===== src/rtl/operand_bypass_unit.sv =====
// operand_bypass_unit: EX-stage operand bypass network with its own in-flight
// writeback tracking. It picks each ALU source operand from the register file
// or from the youngest matching in-flight result. It also raises stall on a
// load-use hazard until the load data arrives.
//
// Ports:
//   clk, rst_n         clock (rising edge) and asynchronous active-low reset
//   flush              invalidate all tracked entries on the next edge
//   adv                pipeline advance; EX retires into entry 0 when not stalled
//   ex_valid/ex_we/ex_is_load/ex_rd/ex_result   EX instruction description
//   mem_load_valid/mem_load_data                data for the oldest pending load
//   src_addr/src_rf_data                        per-source address and RF read data
//   operand_out/fwd_sel/stall                   combinational bypass results
//   fwd_count          saturating count of retired forwarding instructions
module operand_bypass_unit #(
    parameter int unsigned XLEN         = 32,
    parameter int unsigned NUM_SRC      = 2,
    parameter int unsigned BYPASS_DEPTH = 2,
    parameter int unsigned REG_AW       = 5,
    localparam int unsigned SELW        = $clog2(BYPASS_DEPTH + 1)
) (
    input  logic                      clk,
    input  logic                      rst_n,
    input  logic                      flush,
    input  logic                      adv,
    input  logic                      ex_valid,
    input  logic                      ex_we,
    input  logic                      ex_is_load,
    input  logic [REG_AW-1:0]         ex_rd,
    input  logic [XLEN-1:0]           ex_result,
    input  logic                      mem_load_valid,
    input  logic [XLEN-1:0]           mem_load_data,
    input  logic [NUM_SRC*REG_AW-1:0] src_addr,
    input  logic [NUM_SRC*XLEN-1:0]   src_rf_data,
    output logic [NUM_SRC*XLEN-1:0]   operand_out,
    output logic [NUM_SRC*SELW-1:0]   fwd_sel,
    output logic                      stall,
    output logic [15:0]               fwd_count
);

    logic              ent_valid [BYPASS_DEPTH];
    logic [REG_AW-1:0] ent_rd    [BYPASS_DEPTH];
    logic              ent_pend  [BYPASS_DEPTH];
    logic [XLEN-1:0]   ent_data  [BYPASS_DEPTH];

    logic              nxt_valid [BYPASS_DEPTH];
    logic [REG_AW-1:0] nxt_rd    [BYPASS_DEPTH];
    logic              nxt_pend  [BYPASS_DEPTH];
    logic [XLEN-1:0]   nxt_data  [BYPASS_DEPTH];

    logic              pend_any;
    logic [SELW-1:0]   pend_idx;
    logic              fill;
    logic              stall_any;
    logic              shift;
    logic              fwd_any;

    logic [REG_AW-1:0] src;
    logic              hit;
    logic              hit_pend;
    logic [SELW-1:0]   hit_idx;
    logic [XLEN-1:0]   hit_data;

    // Oldest valid pending entry (highest index) is the one the next load fills.
    always_comb begin
        pend_any = 1'b0;
        pend_idx = '0;
        for (int k = 0; k < int'(BYPASS_DEPTH); k++) begin
            if (ent_valid[k] && ent_pend[k]) begin
                pend_any = 1'b1;
                pend_idx = SELW'(k);
            end
        end
    end

    assign fill = mem_load_valid & pend_any;

    // Per-source match; descending scan so the youngest (lowest index) wins.
    always_comb begin
        operand_out = src_rf_data;
        fwd_sel     = '0;
        stall_any   = 1'b0;
        src         = '0;
        hit         = 1'b0;
        hit_pend    = 1'b0;
        hit_idx     = '0;
        hit_data    = '0;
        for (int i = 0; i < int'(NUM_SRC); i++) begin
            src      = src_addr[i*REG_AW +: REG_AW];
            hit      = 1'b0;
            hit_pend = 1'b0;
            hit_idx  = '0;
            hit_data = '0;
            for (int k = int'(BYPASS_DEPTH) - 1; k >= 0; k--) begin
                if (ent_valid[k] && (ent_rd[k] == src) && (src != '0)) begin
                    hit      = 1'b1;
                    hit_pend = ent_pend[k];
                    hit_idx  = SELW'(k);
                    hit_data = ent_data[k];
                end
            end
            if (hit) begin
                fwd_sel[i*SELW +: SELW] = hit_idx + SELW'(1);
                if (!hit_pend) begin
                    operand_out[i*XLEN +: XLEN] = hit_data;
                end else if (fill && (hit_idx == pend_idx)) begin
                    // Load data arriving this cycle is forwarded straight through.
                    operand_out[i*XLEN +: XLEN] = mem_load_data;
                end else begin
                    stall_any = 1'b1;
                end
            end
        end
    end

    assign stall   = ex_valid & stall_any;
    assign shift   = adv & ~stall;
    assign fwd_any = |fwd_sel;

    // Entry next-state: shift, then load fill at the entry's new position, then flush.
    always_comb begin
        for (int k = 0; k < int'(BYPASS_DEPTH); k++) begin
            nxt_valid[k] = ent_valid[k];
            nxt_rd[k]    = ent_rd[k];
            nxt_pend[k]  = ent_pend[k];
            nxt_data[k]  = ent_data[k];
        end
        if (shift) begin
            nxt_valid[0] = ex_valid & ex_we & (ex_rd != '0);
            nxt_rd[0]    = ex_rd;
            nxt_pend[0]  = ex_is_load;
            nxt_data[0]  = ex_result;
            for (int k = 1; k < int'(BYPASS_DEPTH); k++) begin
                nxt_valid[k] = ent_valid[k-1];
                nxt_rd[k]    = ent_rd[k-1];
                nxt_pend[k]  = ent_pend[k-1];
                nxt_data[k]  = ent_data[k-1];
            end
        end
        if (fill) begin
            for (int k = 0; k < int'(BYPASS_DEPTH); k++) begin
                if ((!shift && (SELW'(k) == pend_idx)) ||
                    (shift && (k > 0) && (SELW'(k - 1) == pend_idx))) begin
                    nxt_data[k] = mem_load_data;
                    nxt_pend[k] = 1'b0;
                end
            end
        end
        if (flush) begin
            for (int k = 0; k < int'(BYPASS_DEPTH); k++) begin
                nxt_valid[k] = 1'b0;
                nxt_pend[k]  = 1'b0;
            end
        end
    end

    // Entry state registers.
    always_ff @(posedge clk or negedge rst_n) begin
        if (!rst_n) begin
            for (int k = 0; k < int'(BYPASS_DEPTH); k++) begin
                ent_valid[k] <= 1'b0;
                ent_rd[k]    <= '0;
                ent_pend[k]  <= 1'b0;
                ent_data[k]  <= '0;
            end
        end else begin
            for (int k = 0; k < int'(BYPASS_DEPTH); k++) begin
                ent_valid[k] <= nxt_valid[k];
                ent_rd[k]    <= nxt_rd[k];
                ent_pend[k]  <= nxt_pend[k];
                ent_data[k]  <= nxt_data[k];
            end
        end
    end

    // Saturating count of retiring instructions that used a bypass.
    always_ff @(posedge clk or negedge rst_n) begin
        if (!rst_n) begin
            fwd_count <= '0;
        end else if (shift && ex_valid && fwd_any && (fwd_count != 16'hFFFF)) begin
            fwd_count <= fwd_count + 16'd1;
        end
    end

endmodule

===== config.mk =====
export PLATFORM = ihp-sg13g2
export DESIGN_NAME = operand_bypass_unit
export DESIGN_NICKNAME = d
export VERILOG_FILES = /design/src/rtl/operand_bypass_unit.sv
export SDC_FILE = /design/constraint.sdc
export NUM_CORES = 1
export LEC_CHECK = 0
export BUFFER_PORTS_ARGS = -buffer_cell sg13g2_buf_4
export CAP_MARGIN = 20
export CORE_AREA = 20 20 221 224
export CTS_CLUSTER_DIAMETER = 40
export DETAILED_ROUTE_END_ITERATION = 7
export DIE_AREA = 0 0 241 244
export SLEW_MARGIN = 10
export SYNTH_ARGS = -nofsm -noshare
export SYNTH_HDL_FRONTEND = slang
export SYNTH_SLANG_ARGS = --single-unit

===== constraint.sdc =====
create_clock -name clk -period 2.13 [get_ports clk]
set_clock_uncertainty 0.05 [all_clocks]
set_input_delay 0.213 -clock clk [delete_from_list [all_inputs] [get_ports clk]]
set_output_delay 0.213 -clock clk [all_outputs]
set_load 0.02 [all_outputs]

# Word level (Yosys, flattened, before mapping)
# Cells that the tools add are included.
# word_totals
reg_bits,94
latch_bits,0
ramBits,0
mem_bits_ro,0
inputBits,151
output_inout_bits,85
wordCells,96
memories,0
# op_classes
addsub,3
mul,0
n_div,0
n_lt_le_gt_ge,0
eq_ne,8
n_shift,0
mux,44
bitwise_logic,6
n_reduce_logical,26
# ops
cell,count
2-to-1 mux 32 bit,12
2-to-1 mux 64 bit,2
2-to-1 mux 1 bit,21
equality test 5 bit,4
logical AND 1 bit,18
2-to-1 mux 2 bit,9
adder 16 x 1 -> 16 bit (second input constant),1
inequality test 16 bit (second input constant),1
nonzero test 5 bit,3
bitwise AND 1 bit,5
adder 2 x 1 -> 2 bit (second input constant),2
equality test 2 bit,2
OR reduction 4 bit,1
equality test 1 x 2 -> 1 bit (first input constant),1
logical NOT 2 bit,1
nonzero test 2 bit,1
logical NOT 1 bit,1
logical OR 1 bit,1
inverter 1 bit,1

# Logic depth before layout (Yosys ltp)
# Gate-level depths: netlist of the first run.
# logic_depth
depth_word,22
mapped_depth,16
depth_no_buf,9

# Least setup slack after synthesis of the first run
# OpenSTA, ideal clock, no wires.
# synth_path
path_type,register to register
from,register ent_rd[7] in the netlist's numbering
to,register fwd_count[14]
setup_time_ns,0.122
arrival_ns,1.707
t_required_ns,1.958
slack_ns,0.251
path_stages_with_launch,16
n_path_buf,6
synth_period_minus_slack_ns,1.879
path_cell_list,dfrbpq_1 -> xnor2_1 -> nand4_1 -> nor4_2 -> buf_4 -> nand2b_1 -> o21ai_1 -> buf_4 -> o21ai_1 -> buf_2 -> and2_1 -> buf_4 -> buf_16 -> buf_16 -> and3_2 -> mux2_1
# synth_via
elab_chain_cells,18
word_cells_on_any_way,33
classes_between,add/sub (2); eq/ne (4); mux (14); bitwise (3); reduce/logical (10)
# synth_lines
item,line,rtl
start: declaration,42,logic [REG_AW-1:0] ent_rd [BYPASS_DEPTH];
start signal: indexed assignment,169,ent_rd[k] <= nxt_rd[k];
equality test 5 bit,95,if (ent_valid[k] && (ent_rd[k] == src) && (src != '0)) begin
logical AND 1 bit (2 in a row),95,
2-to-1 mux 2 bit,95,
equality test 2 bit,106,end else if (fill && (hit_idx == pend_idx)) begin
logical AND 1 bit,106,
2-to-1 mux 1 bit,106,
2-to-1 mux 1 bit,104,if (!hit_pend) begin
2-to-1 mux 1 bit,102,if (hit) begin
2-to-1 mux 1 bit,106,
2-to-1 mux 1 bit,104,
2-to-1 mux 1 bit,102,
bitwise AND 1 bit,116,assign stall = ex_valid & stall_any;
inverter 1 bit,117,assign shift = adv & ~stall;
bitwise AND 1 bit,117,
logical AND 1 bit,180,end else if (shift && ex_valid && fwd_any && (fwd_count != 16'hFFFF)) begin
logical AND 1 bit (*) (2 in a row),180,
end signal: assignment,181,fwd_count <= fwd_count + 16'd1;
end: declaration,38,output logic [15:0] fwd_count
# Mark *: on every way between the ends. The rest lies on a longest branch, timed or not.
# A chain may end at the register's enable or synchronous reset.

# Final worst setup path of the first run
# layout_path
from,register ent_rd[7] in the netlist's numbering
to,output operand_out[27]
# layout_via
elab_chain_cells,9
word_cells_on_any_way,12
classes_between,eq/ne (2); mux (7); reduce/logical (3)
# layout_lines
item,line,rtl
equality test 5 bit (*),95,
logical AND 1 bit (*) (2 in a row),95,
2-to-1 mux 2 bit,95,
equality test 2 bit,106,
logical AND 1 bit,106,
2-to-1 mux 32 bit,106,
2-to-1 mux 32 bit,104,
2-to-1 mux 32 bit (*),102,
end: declaration,35,"output logic [NUM_SRC*XLEN-1:0] operand_out,"
# Marks and branches as above.

==> summary.md, run 1 <==
| Metric | Value |
|---|---|
| Drt total wl | 37.7 mm |
| Design area | 0.0191 mm2 |
| Drt wl/cell | 31.7 um |
| Synth warn | 1 |
| Core area | 0.0402 mm2 |
| I/O Pins | 236 |
| Die H | 244 um |
| DRT antenna net count | 0 |
| Most frequent cells in the layout | buf_4, o21ai_1, nand2_1 |
| Outcome | finished, violations left |
| Leakage power | 1510 nW |
| Num CTS Buffers | 17 |
| Grt total ovfl | 0 |
| Post-DP Area | 0.0159 mm2 |
| DRC Markers | 0 |
| # rows | 53 |
| Num tapcells | 0 |
| Pin count of the biggest net entering global routing | 17 |
| Share of cells above drive strength 1 | 37.3% |
| Synth area leaders | dfrbpq_1, o21ai_1, mux2_1 |
| Slew HR | 87.8% |
| Hold Path Class | in2reg |
| CP Max Fanout | 7 |
| Post-layout min period | 2200 ps |
| RSZ-0062 raised after global routing | yes |
| Fin Hold WS | 17.4 ps |
| Gpl congestion | 0.572 |
| Max Clk Rate | 454 MHz |
| Reg clk slew, reported paths | 30 ps |
| CTS tree | done |
| Critical R2R Launch | ent_rd[7] |
| Drt pass-1 iters | 5 |
| Setup CP Type | reg2out |
| Element type at the critical path end | output pin |
| HP Start | ex_result[30] |
| PwrDens | 266 mW/mm2 |
| Root buffer cell | buf_8 |
| Total Routing Usage GR | 8.12% |
| Area grow syn2layout | 59.4% |
| Crit path cell chain | xnor2_1 -> nand4_1 -> nor4_2 -> nand2b_1 -> buf_2 -> inv_4 -> a22oi_1 -> buf_8 -> buf_16 -> buf_16 -> o21ai_1 -> o21ai_1 -> buf_4 |
| WP data required | 1870 ps |
| Via-to-Cell Ratio | 6.11 |
| Top_reg_cell synth | dfrbpq_1 |
| Setup violations, final | 61 |
| Period Utilization, post-route | 104% |
| Initial DRC count | 341 |
| Cell Count, Final, Fillers Out | 1192 |
| Die area | 0.0588 mm2 |
| Final worst setup slack | -75.0 ps |
| Slowest cell delay on critical path | 210 ps |
| Antenna violations before repair | 0 |
| Most common cell after layout, fill and taps aside | buf_4 |
| Starting Density | 29.8% |
| Pins over their fanout limit | 1 |
| Avg Synthesized Cell Area | 14.8 um2 |
| Vias in the first global route | 7352 |
| ANT cells | 0 |
| Worst-margin pin slew | 306 ps |
| Worst setup SP type | flip-flop |
| Final Hold Vio Count | 0 |
| Global-route wire length before repair | 53.6 mm |
| Layout fillers | 2344 |
| Vias | 7287 |
| Hold Path Sink | ent_data[62] |
| Post-synthesis instance total | 809 |
| Worst Reg-to-Reg Cells | 13 |
| Dpl cells | 1114 |
| FF-to-FF End | fwd_count[3] |
| Synth area leader | dfrbpq_1 |
| Final net count | 1343 |
| Seq cells post-synth | 94 |
| Seq/Total Area, Yosys | 38.5% |
| Post-synth cell types | 27 |
| VDD IR max | 7590 uV |
| Hold depth | 3 |
| Port bufs | 235 |
| Die X | 241 um |
| CP max stage cell | dfrbpq_2 |
| Share of the synthesized area in the top cell type | 38.5% |
| Violated checks | fanout limit, setup timing |
| Syn Std Cell Area | 0.0120 mm2 |
| Internal reg-to-reg setup slack | 130 ps |
| Clock network latency to the later pin of the worst-skew pair | 310 ps |
| Final HPWL DP | 29.7 mm |
| Slew Limit Fails | 0 |
| CP arrival | 1940 ps |
| Longest Clk Path Bufs | 2 |
| MaxCap Viol Count | 0 |
| DP Worst Slack | -75.7 ps |
| H-tree levels | 4 |
| CTS Sinks | 94 |
| Synth Net Count | 960 |
[layout make-up]
cell class,count,area [um2],area share (%)
repair buffers,438,6870,36.0
multi-input cells,636,6800,35.6
flip-flops and latches,94,4620,24.2
clock buffers,17,749,3.93
inverters,5,36.3,0.190
clock inverters,2,10.9,0.0570
[critical path: cells and delay by family (launching register included)]
family	cells	cell delay (ps)
buffers and inverters	6	560
xor gates and xnor gates	1	100
DFF	1	210
and+or+nand+nor	3	430
AOI/OAI and AO/OA	3	330
[state kept, by name (all words and copies together), names as in the netlist]
register / count
ent_data: 64
ent_pend: 2
ent_rd: 10
ent_valid: 2
fwd_count: 16
[what timing repair did]
item,CTS,global route
setup endpoints to repair,64,140
pin swaps,31,83
hold buffers,13,10
gates resized for setup,129,135
endpoints found under the hold margin,16,10
setup buffers,25,15
[stage by stage]
step / TNS, ps / util [%] / total power (W)
floorplan: 0 / - / 0.00297
global placement: -536 / 39.6 / 0.00331
detailed placement: -2110 / 39.6 / 0.00333
CTS: -5760 / 44.5 / 0.00506
global route: -12370 / 47.5 / 0.00524
finish: -1690 / 47.5 / 0.00507
[how the worst max path moves through the flow]
stage	startpoint	end	slack (ps)
final	ent_rd[7]	operand_out[27]	-70
after global routing	ent_rd[3]	operand_out[59]	-230
after CTS	ent_rd[7]	operand_out[27]	-140
after detailed placement	src_addr[8]	operand_out[52]	-80
after global placement	src_addr[1]	operand_out[12]	-30
after floorplan	ent_rd[7]	fwd_count[14]	250
[power by group]
group	switching, W	total, W	internal, W
clock	0.000558	0.00169	0.00113
combinational	0.000285	0.000717	0.000432
sequential	0.0000984	0.00267	0.00257
total	0.000941	0.00507	0.00413
[layer usage]
metal   wire length (um)  global-route usage, %  vias up
Metal1                 -                      -     3707
Metal5                41                      0        -
Metal3             16300                   13.0      211
Metal2             19900                   20.2     3367
Metal4              1420                  0.143        2
[kinds of logic (layout without fill, tap and decap cells)]
| family | after synthesis | in the layout | share of synthesized area (%) |
|---|---|---|---|
| AND/OR/NAND/NOR | 254 | 254 | 17.3 |
| flip-flops | 94 | 94 | 38.5 |
| multiplexers | 75 | 75 | 11.4 |
| buffers and inverters | 79 | 462 | 6.97 |
| XOR/XNOR | 34 | 34 | 4.12 |
| AO/OA/AOI/OAI | 273 | 273 | 21.7 |
[synthesized netlist by cell type, types with 9 or more instances]
cell type and number:
a21oi_1 39, a22oi_1 66, and2_1 38, buf_1 49
buf_4 12, dfrbpq_1 94, mux2_1 75, nand2_1 171
nand3_1 10, o21ai_1 166, xnor2_1 25, xor2_1 9
No activity file was read; power rests on OpenSTA's default activity.
==> inputs of run 2 (changes only) <==
Settings changed: RECOVER_POWER from default to 50.
==> summary.md, run 2 (synthesis gave the netlist of run 1 again) <==
| Metric | Value |
|---|---|
| DRC Markers | 0 |
| Final net count | 1343 |
| RSZ-0062 raised after global routing | yes |
| Outcome | finished, violations left |
| # rows | 53 |
| Drt wl/cell | 31.7 um |
| CP top delay family | buffers and inverters |
| Total Routing Usage GR | 8.12% |
| CTS tree | done |
| Root buffer cell | buf_8 |
| Final core occ | 47.5% |
| Final Hold Vio Count | 0 |
| Hold Path Class | in2reg |
| Max FFs per register | 64 |
| Clock network latency to the later pin of the worst-skew pair | 310 ps |
| Slew Limit Fails | 0 |
| VDD IR max | 7600 uV |
| Pin count of the biggest net entering global routing | 17 |
| Slowest cell delay on critical path | 210 ps |
| Longest Clk Path Bufs | 2 |
| Setup CP Type | reg2out |
| Die H | 244 um |
| Die area | 0.0588 mm2 |
| DRT antenna net count | 0 |
| Worst Path Buf+Inv | 6 |
| Drt total wl | 37.8 mm |
| Die X | 241 um |
| Most frequent cells in the layout | buf_4, o21ai_1, nand2_1 |
| Global-route wire length before repair | 53.6 mm |
| Initial DRC count | 367 |
| Period Utilization, post-route | 103% |
| Reg clk slew, reported paths | 30 ps |
| Crit path launch | ent_rd[7] |
| Pins over their fanout limit | 1 |
| Max Clk Rate | 454 MHz |
| Dpl cells | 1114 |
| Slew HR | 87.7% |
| Cell Count, Final, Fillers Out | 1192 |
| Design area | 0.0191 mm2 |
| Share of cells above drive strength 1 | 37.1% |
| PwrDens | 266 mW/mm2 |
| Top reg by flops | ent_data |
| Most common cell after layout, fill and taps aside | buf_4 |
| Num tapcells | 0 |
| CP max stage cell | dfrbpq_2 |
| Violated checks | fanout limit, setup timing |
| ANT cells | 0 |
| Core area | 0.0402 mm2 |
| Area grow syn2layout | 59.4% |
| Hold depth | 3 |
| Gpl congestion | 0.572 |
| Port bufs | 235 |
| Worst-margin pin slew | 308 ps |
| Grt total ovfl | 0 |
| Drt pass-1 iters | 5 |
| Worst setup SP type | flip-flop |
| MaxCap Viol Count | 0 |
| Critical R2R Launch | ent_rd[7] |
| Post-layout min period | 2200 ps |
| Via-to-Cell Ratio | 6.09 |
| Crit path cell chain | xnor2_1 -> nand4_1 -> nor4_2 -> nand2b_1 -> buf_2 -> inv_4 -> a22oi_1 -> buf_8 -> buf_16 -> buf_16 -> o21ai_1 -> o21ai_1 -> buf_4 |
| H-tree levels | 4 |
| Critical path depth in cells | 13 |
| WP data required | 1870 ps |
| Setup violations, final | 60 |
| Setup TNS | -1590 ps |
| Antenna violations before repair | 0 |
| Starting Density | 29.8% |
| HP Start | ex_result[30] |
| DP Worst Slack | -75.7 ps |
| Vias | 7262 |
| CP arrival | 1940 ps |
| Final HPWL DP | 29.7 mm |
| Vias in the first global route | 7352 |
| Element type at the critical path end | output pin |
| Final worst setup slack | -71.7 ps |
| Leakage power | 1510 nW |
| Post-DP Area | 0.0159 mm2 |
| CTS Sinks | 94 |
| CP Max Fanout | 7 |
| Num CTS Buffers | 17 |
| I/O Pins | 236 |
| Worst Reg-to-Reg Cells | 13 |
| Biggest regs | ent_data (64), fwd_count (16), ent_rd (10) |
-- run 2: cell count changes in the layout (fill, tap and decap cells not counted) --
cell   before  now
buf_1      77   80
buf_4     247  246
buf_2      25   23
-- run 2: cell type report --
class                   instances  area (um2)
clock inverters                 2        10.9
multi-input cells             636        6800
repair buffers                438        6860
clock buffers                  17         749
inverters                       5        36.3
flip-flops and latches         94        4620
fillers                      2344       21100
-- run 2: final timing paths --
kind                              endpoint  slack [ps]
max                        operand_out[27]         -70
min                           ent_data[62]          20
max reg2reg                   fwd_count[3]         140
min reg2reg                   fwd_count[3]         250
max in group asynchronous        ent_rd[3]        1060
min in group asynchronous     ent_data[40]         200
-- run 2: repair_timing --
item | CTS | global route
gates resized for setup | 129 | 135
pin swaps | 31 | 83
hold buffers | 13 | 10
setup buffers | 25 | 15
endpoints found under the hold margin | 16 | 10
endpoints found under the setup margin | 64 | 140
-- run 2: per-stage QoR --
stage | total power (W) | hold slack [ps]
floorplan | 0.00297 | 216
global placement | 0.00331 | 235
detailed placement | 0.00333 | 242
CTS | 0.00506 | 0.565
global route | 0.00523 | -7.80
finish | 0.00507 | 17.2
-- run 2: power by group --
part,internal [W],switching (W)
registers,0.00257,0.0000985
clock network,0.00113,0.000557
logic,0.000431,0.000285
-- run 2: layer usage --
metal / GRT usage (%) / wire [um] / up-vias
Metal5: 0 / 41 / -
Metal4: 0.143 / 1310 / 2
Metal2: 20.2 / 20100 / 3352
Metal3: 13.0 / 16300 / 203
Metal1: - / - / 3705
-- run 2: worst min-delay path: stages --
cell	delay (ps)
buf_4	60
nand2_1	30
o21ai_1	40
==> inputs of run 3 (changes only) <==
Settings changed: ABC_AREA from default to 1, CORE_AREA 20 20 221 224 to 20 20 228 231, DIE_AREA 0 0 241 244 to 0 0 248 251, RECOVER_POWER 50 to default.
==> summary.md, run 3 <==
| Metric | Value |
|---|---|
| Sw Share | 20.3% |
| Drt wl/cell | 28.1 um |
| Critical R2R Launch | ent_rd[4] |
| CTS tree | done |
| Sequential share of power | 51.9% |
| Element type at the critical path end | output pin |
| # rows | 55 |
| RSZ-0062 raised after global routing | yes |
| CP top delay family | buffers and inverters |
| CP arrival | 1850 ps |
| Die H | 251 um |
| Int Pwr | 0.00418 W |
| Total Routing Usage GR | 8.26% |
| Most common cell after layout, fill and taps aside | nand2_1 |
| Drt pass-1 iters | 4 |
| Switching pwr | 0.00106 W |
| VDD IR max | 7060 uV |
| Share of cells above drive strength 1 | 30.8% |
| Vias | 8286 |
| PwrDens | 275 mW/mm2 |
| Most frequent cells in the layout | nand2_1, buf_4, o21ai_1 |
| Post-synthesis instance total | 1070 |
| Antenna violations before repair | 0 |
| Worst setup SP type | flip-flop |
| Slew Limit Fails | 0 |
| Longest Clk Path Bufs | 2 |
| Max Clk Rate | 474 MHz |
| Final Hold Vio Count | 0 |
| Slowest cell delay on critical path | 200 ps |
| Grt total ovfl | 0 |
| Num tapcells | 0 |
| Metal3 routed WL | 17.5 mm |
| Drt total wl | 40.4 mm |
| Top post-synthesis cells by count | nand2_1, o21ai_1, nand3_1 |
| Total power | 0.00525 W |
| Internal reg-to-reg setup slack | 90 ps |
| Final net count | 1587 |
| Period Utilization, post-route | 99.1% |
| Violated checks | fanout limit |
| Global-route wire length before repair | 58.2 mm |
| H-tree levels | 4 |
| Syn Std Cell Area | 0.0128 mm2 |
| Die X | 248 um |
| Hold Path Sink | ent_rd[5] |
| Setup CP Type | reg2out |
| Max FFs per register | 64 |
| Num CTS Buffers | 17 |
| Metal4 wire length | 1.62 mm |
| Port bufs | 235 |
| Die area | 0.0622 mm2 |
| Top_reg_cell synth | dfrbpq_1 |
| Area grow syn2layout | 48.6% |
| Share of the synthesized area in the top cell type | 35.8% |
| Hold depth | 3 |
| Leakage power | 1660 nW |
| Post-layout min period | 2110 ps |
| Gpl congestion | 0.581 |
| Biggest regs | ent_data (64), fwd_count (16), ent_rd (10) |
| Via-to-Cell Ratio | 5.77 |
| Most used cell, CP | o21ai_1 |
| MaxCap Viol Count | 0 |
| Starting Density | 29.7% |
| Hold Path Class | in2reg |
| WP data required | 1870 ps |
| Synth warn | 1 |
| Crit path cell chain | buf_1 -> xor2_1 -> nor2_1 -> nand2_2 -> nor2_2 -> nand2_2 -> o21ai_1 -> buf_4 -> buf_16 -> buf_8 -> nand2_1 -> o21ai_1 -> nand2_1 -> o21ai_1 -> buf_4 |
| Worst-margin pin slew | 241 ps |
| Layout fillers | 2676 |
| Synth Net Count | 1221 |
| Part of the power in combinational logic | 16.3% |
| Synth area leaders | dfrbpq_1, nand2_1, o21ai_1 |
| Post-synth cell types | 27 |
| Cts-stage hold buffer count | 0 |
| Core area | 0.0432 mm2 |
| I/O Pins | 236 |
| Initial DRC count | 404 |
| Reg clk slew, reported paths | 30 ps |
| Clock network fraction of total power | 31.8% |
| Seq/Total Area, Yosys | 35.8% |
| Setup TNS | 0 ps |
| Setup violations, final | 0 |
| ANT cells | 0 |
| Pins over their fanout limit | 1 |
| Avg Synthesized Cell Area | 12.0 um2 |
| HP Start | ex_rd[0] |
| CP Max Fanout | 8 |
| DRT antenna net count | 0 |
| CP max stage cell | dfrbpq_2 |
| Clock network latency to the later pin of the worst-skew pair | 300 ps |
| Pin count of the biggest net entering global routing | 17 |
| Root buffer cell | buf_8 |
| Vias in the first global route | 8010 |
| Final HPWL DP | 32.4 mm |
| Worst Reg-to-Reg Cells | 19 |
| Metal2 wire length | 21.3 mm |
| FF-to-FF End | ent_data[57] |
| DRC Markers | 0 |
| Seq cells post-synth | 94 |
| Slew HR | 90.4% |
| CTS Sinks | 94 |
| Outcome | finished, violations left |
| Top reg by flops | ent_data |
| Most frequent cell after synthesis | nand2_1 |
| Synth area leader | dfrbpq_1 |
| Worst Path Buf+Inv | 5 |
==> run 3: changes by cell type in the layout (fill, tap and decap cells not counted), moves of 17 or more <==
cell	delta
nand2_2	-17
nor2b_1	+35
dlygate4sd3_1	-23
nand2_1	+209
inv_1	+84
a21oi_1	-28
mux2_1	-74
nand3_1	+96
and2_1	-37
==> run 3: how the worst max path moves through the flow <==
stage                       from         endpoint  cells after the start
finish                 ent_rd[4]  operand_out[59]                     15
detailed placement   src_addr[5]  operand_out[41]                     17
CTS                    ent_rd[1]  operand_out[63]                     15
floorplan           fwd_count[0]    fwd_count[13]                     18
global route           ent_rd[4]  operand_out[25]                     17
global placement     src_addr[0]  operand_out[20]                     17
==> run 3: metrics by stage <==
| step | area, um2 | setup slack (ps) | cells | hold WS, ps | utilization, % |
|---|---|---|---|---|---|
| floorplan | 12800 | 390 | 1070 | 240 | - |
| detailed placement | 16700 | 20.8 | 1369 | 250 | 38.6 |
| global route | 19100 | -129 | 1436 | 14.9 | 44.2 |
| finish | 19100 | 19.8 | 1436 | 45.8 | 44.2 |
| global placement | 16700 | 91.7 | 1369 | 248 | 38.6 |
| CTS | 17600 | 0.441 | 1392 | 21.1 | 40.8 |
==> run 3: area by class of cell <==
cell class                      instances  area (um2)  share of cell area, %
Clock buffer                           17         749                   3.92
Clock inverter                          2        10.9                 0.0570
Inverter                               98         566                   2.96
Multi-Input combinational cell        802        7080                   37.1
Sequential cell                        94        4620                   24.2
Timing Repair Buffer                  423        6070                   31.8
==> run 3: power by group through the flow <==
stage	Combinational [W]	Clock, W	Sequential, W
final	0.000855	0.00167	0.00272
after global routing	0.000927	0.00177	0.00274
after global placement	0.000783	0	0.00273
after CTS	0.000805	0.00170	0.00272
after floorplan	0.000375	0	0.00270
after detailed placement	0.000796	0	0.00273
==> run 3: per-layer routing <==
layer,vias to the layer above,share of wire [%],GRT usage [%]
Metal5,-,0,0
Metal4,0,4.0,0.0712
Metal3,255,43,13.4
Metal2,3743,53,20.4
Metal1,4288,-,-
==> run 3: kinds of logic (layout without fill, tap and decap cells) <==
family / Yosys count / count (layout) / synth area share, %
buffers and inverters: 174 / 540 / 10.2
AND/OR/NAND/NOR: 546 / 546 / 33.8
flip-flops: 94 / 94 / 35.8
XOR/XNOR: 24 / 24 / 2.71
multiplexers: 1 / 1 / 0.141
AO/OA/AOI/OAI: 231 / 231 / 17.3
==> run 3: what timing repair did <==
item                       4_1_cts  5_1_grt
gates resized for setup         56      170
setup endpoints to repair       64      129
pin swaps                        5       40
hold endpoints to repair         0        0
setup buffers                    5       45
cloned                           0        0
==> run 3: worst reg2reg max path: stages (launching register included) <==
cell and delay, ps:
dfrbpq_2 200, buf_1 70, xor2_1 90, nor2_1 80, nand2_2 60, nor2_2 90, nand2_2 80, o21ai_1 140
buf_1 120, nand2_2 90, nand2_2 50, nand2_2 60, nand2_2 90, buf_2 120, buf_8 70, and3_2 150
buf_8 100, buf_1 90, nand2_1 60, nand3_1 40
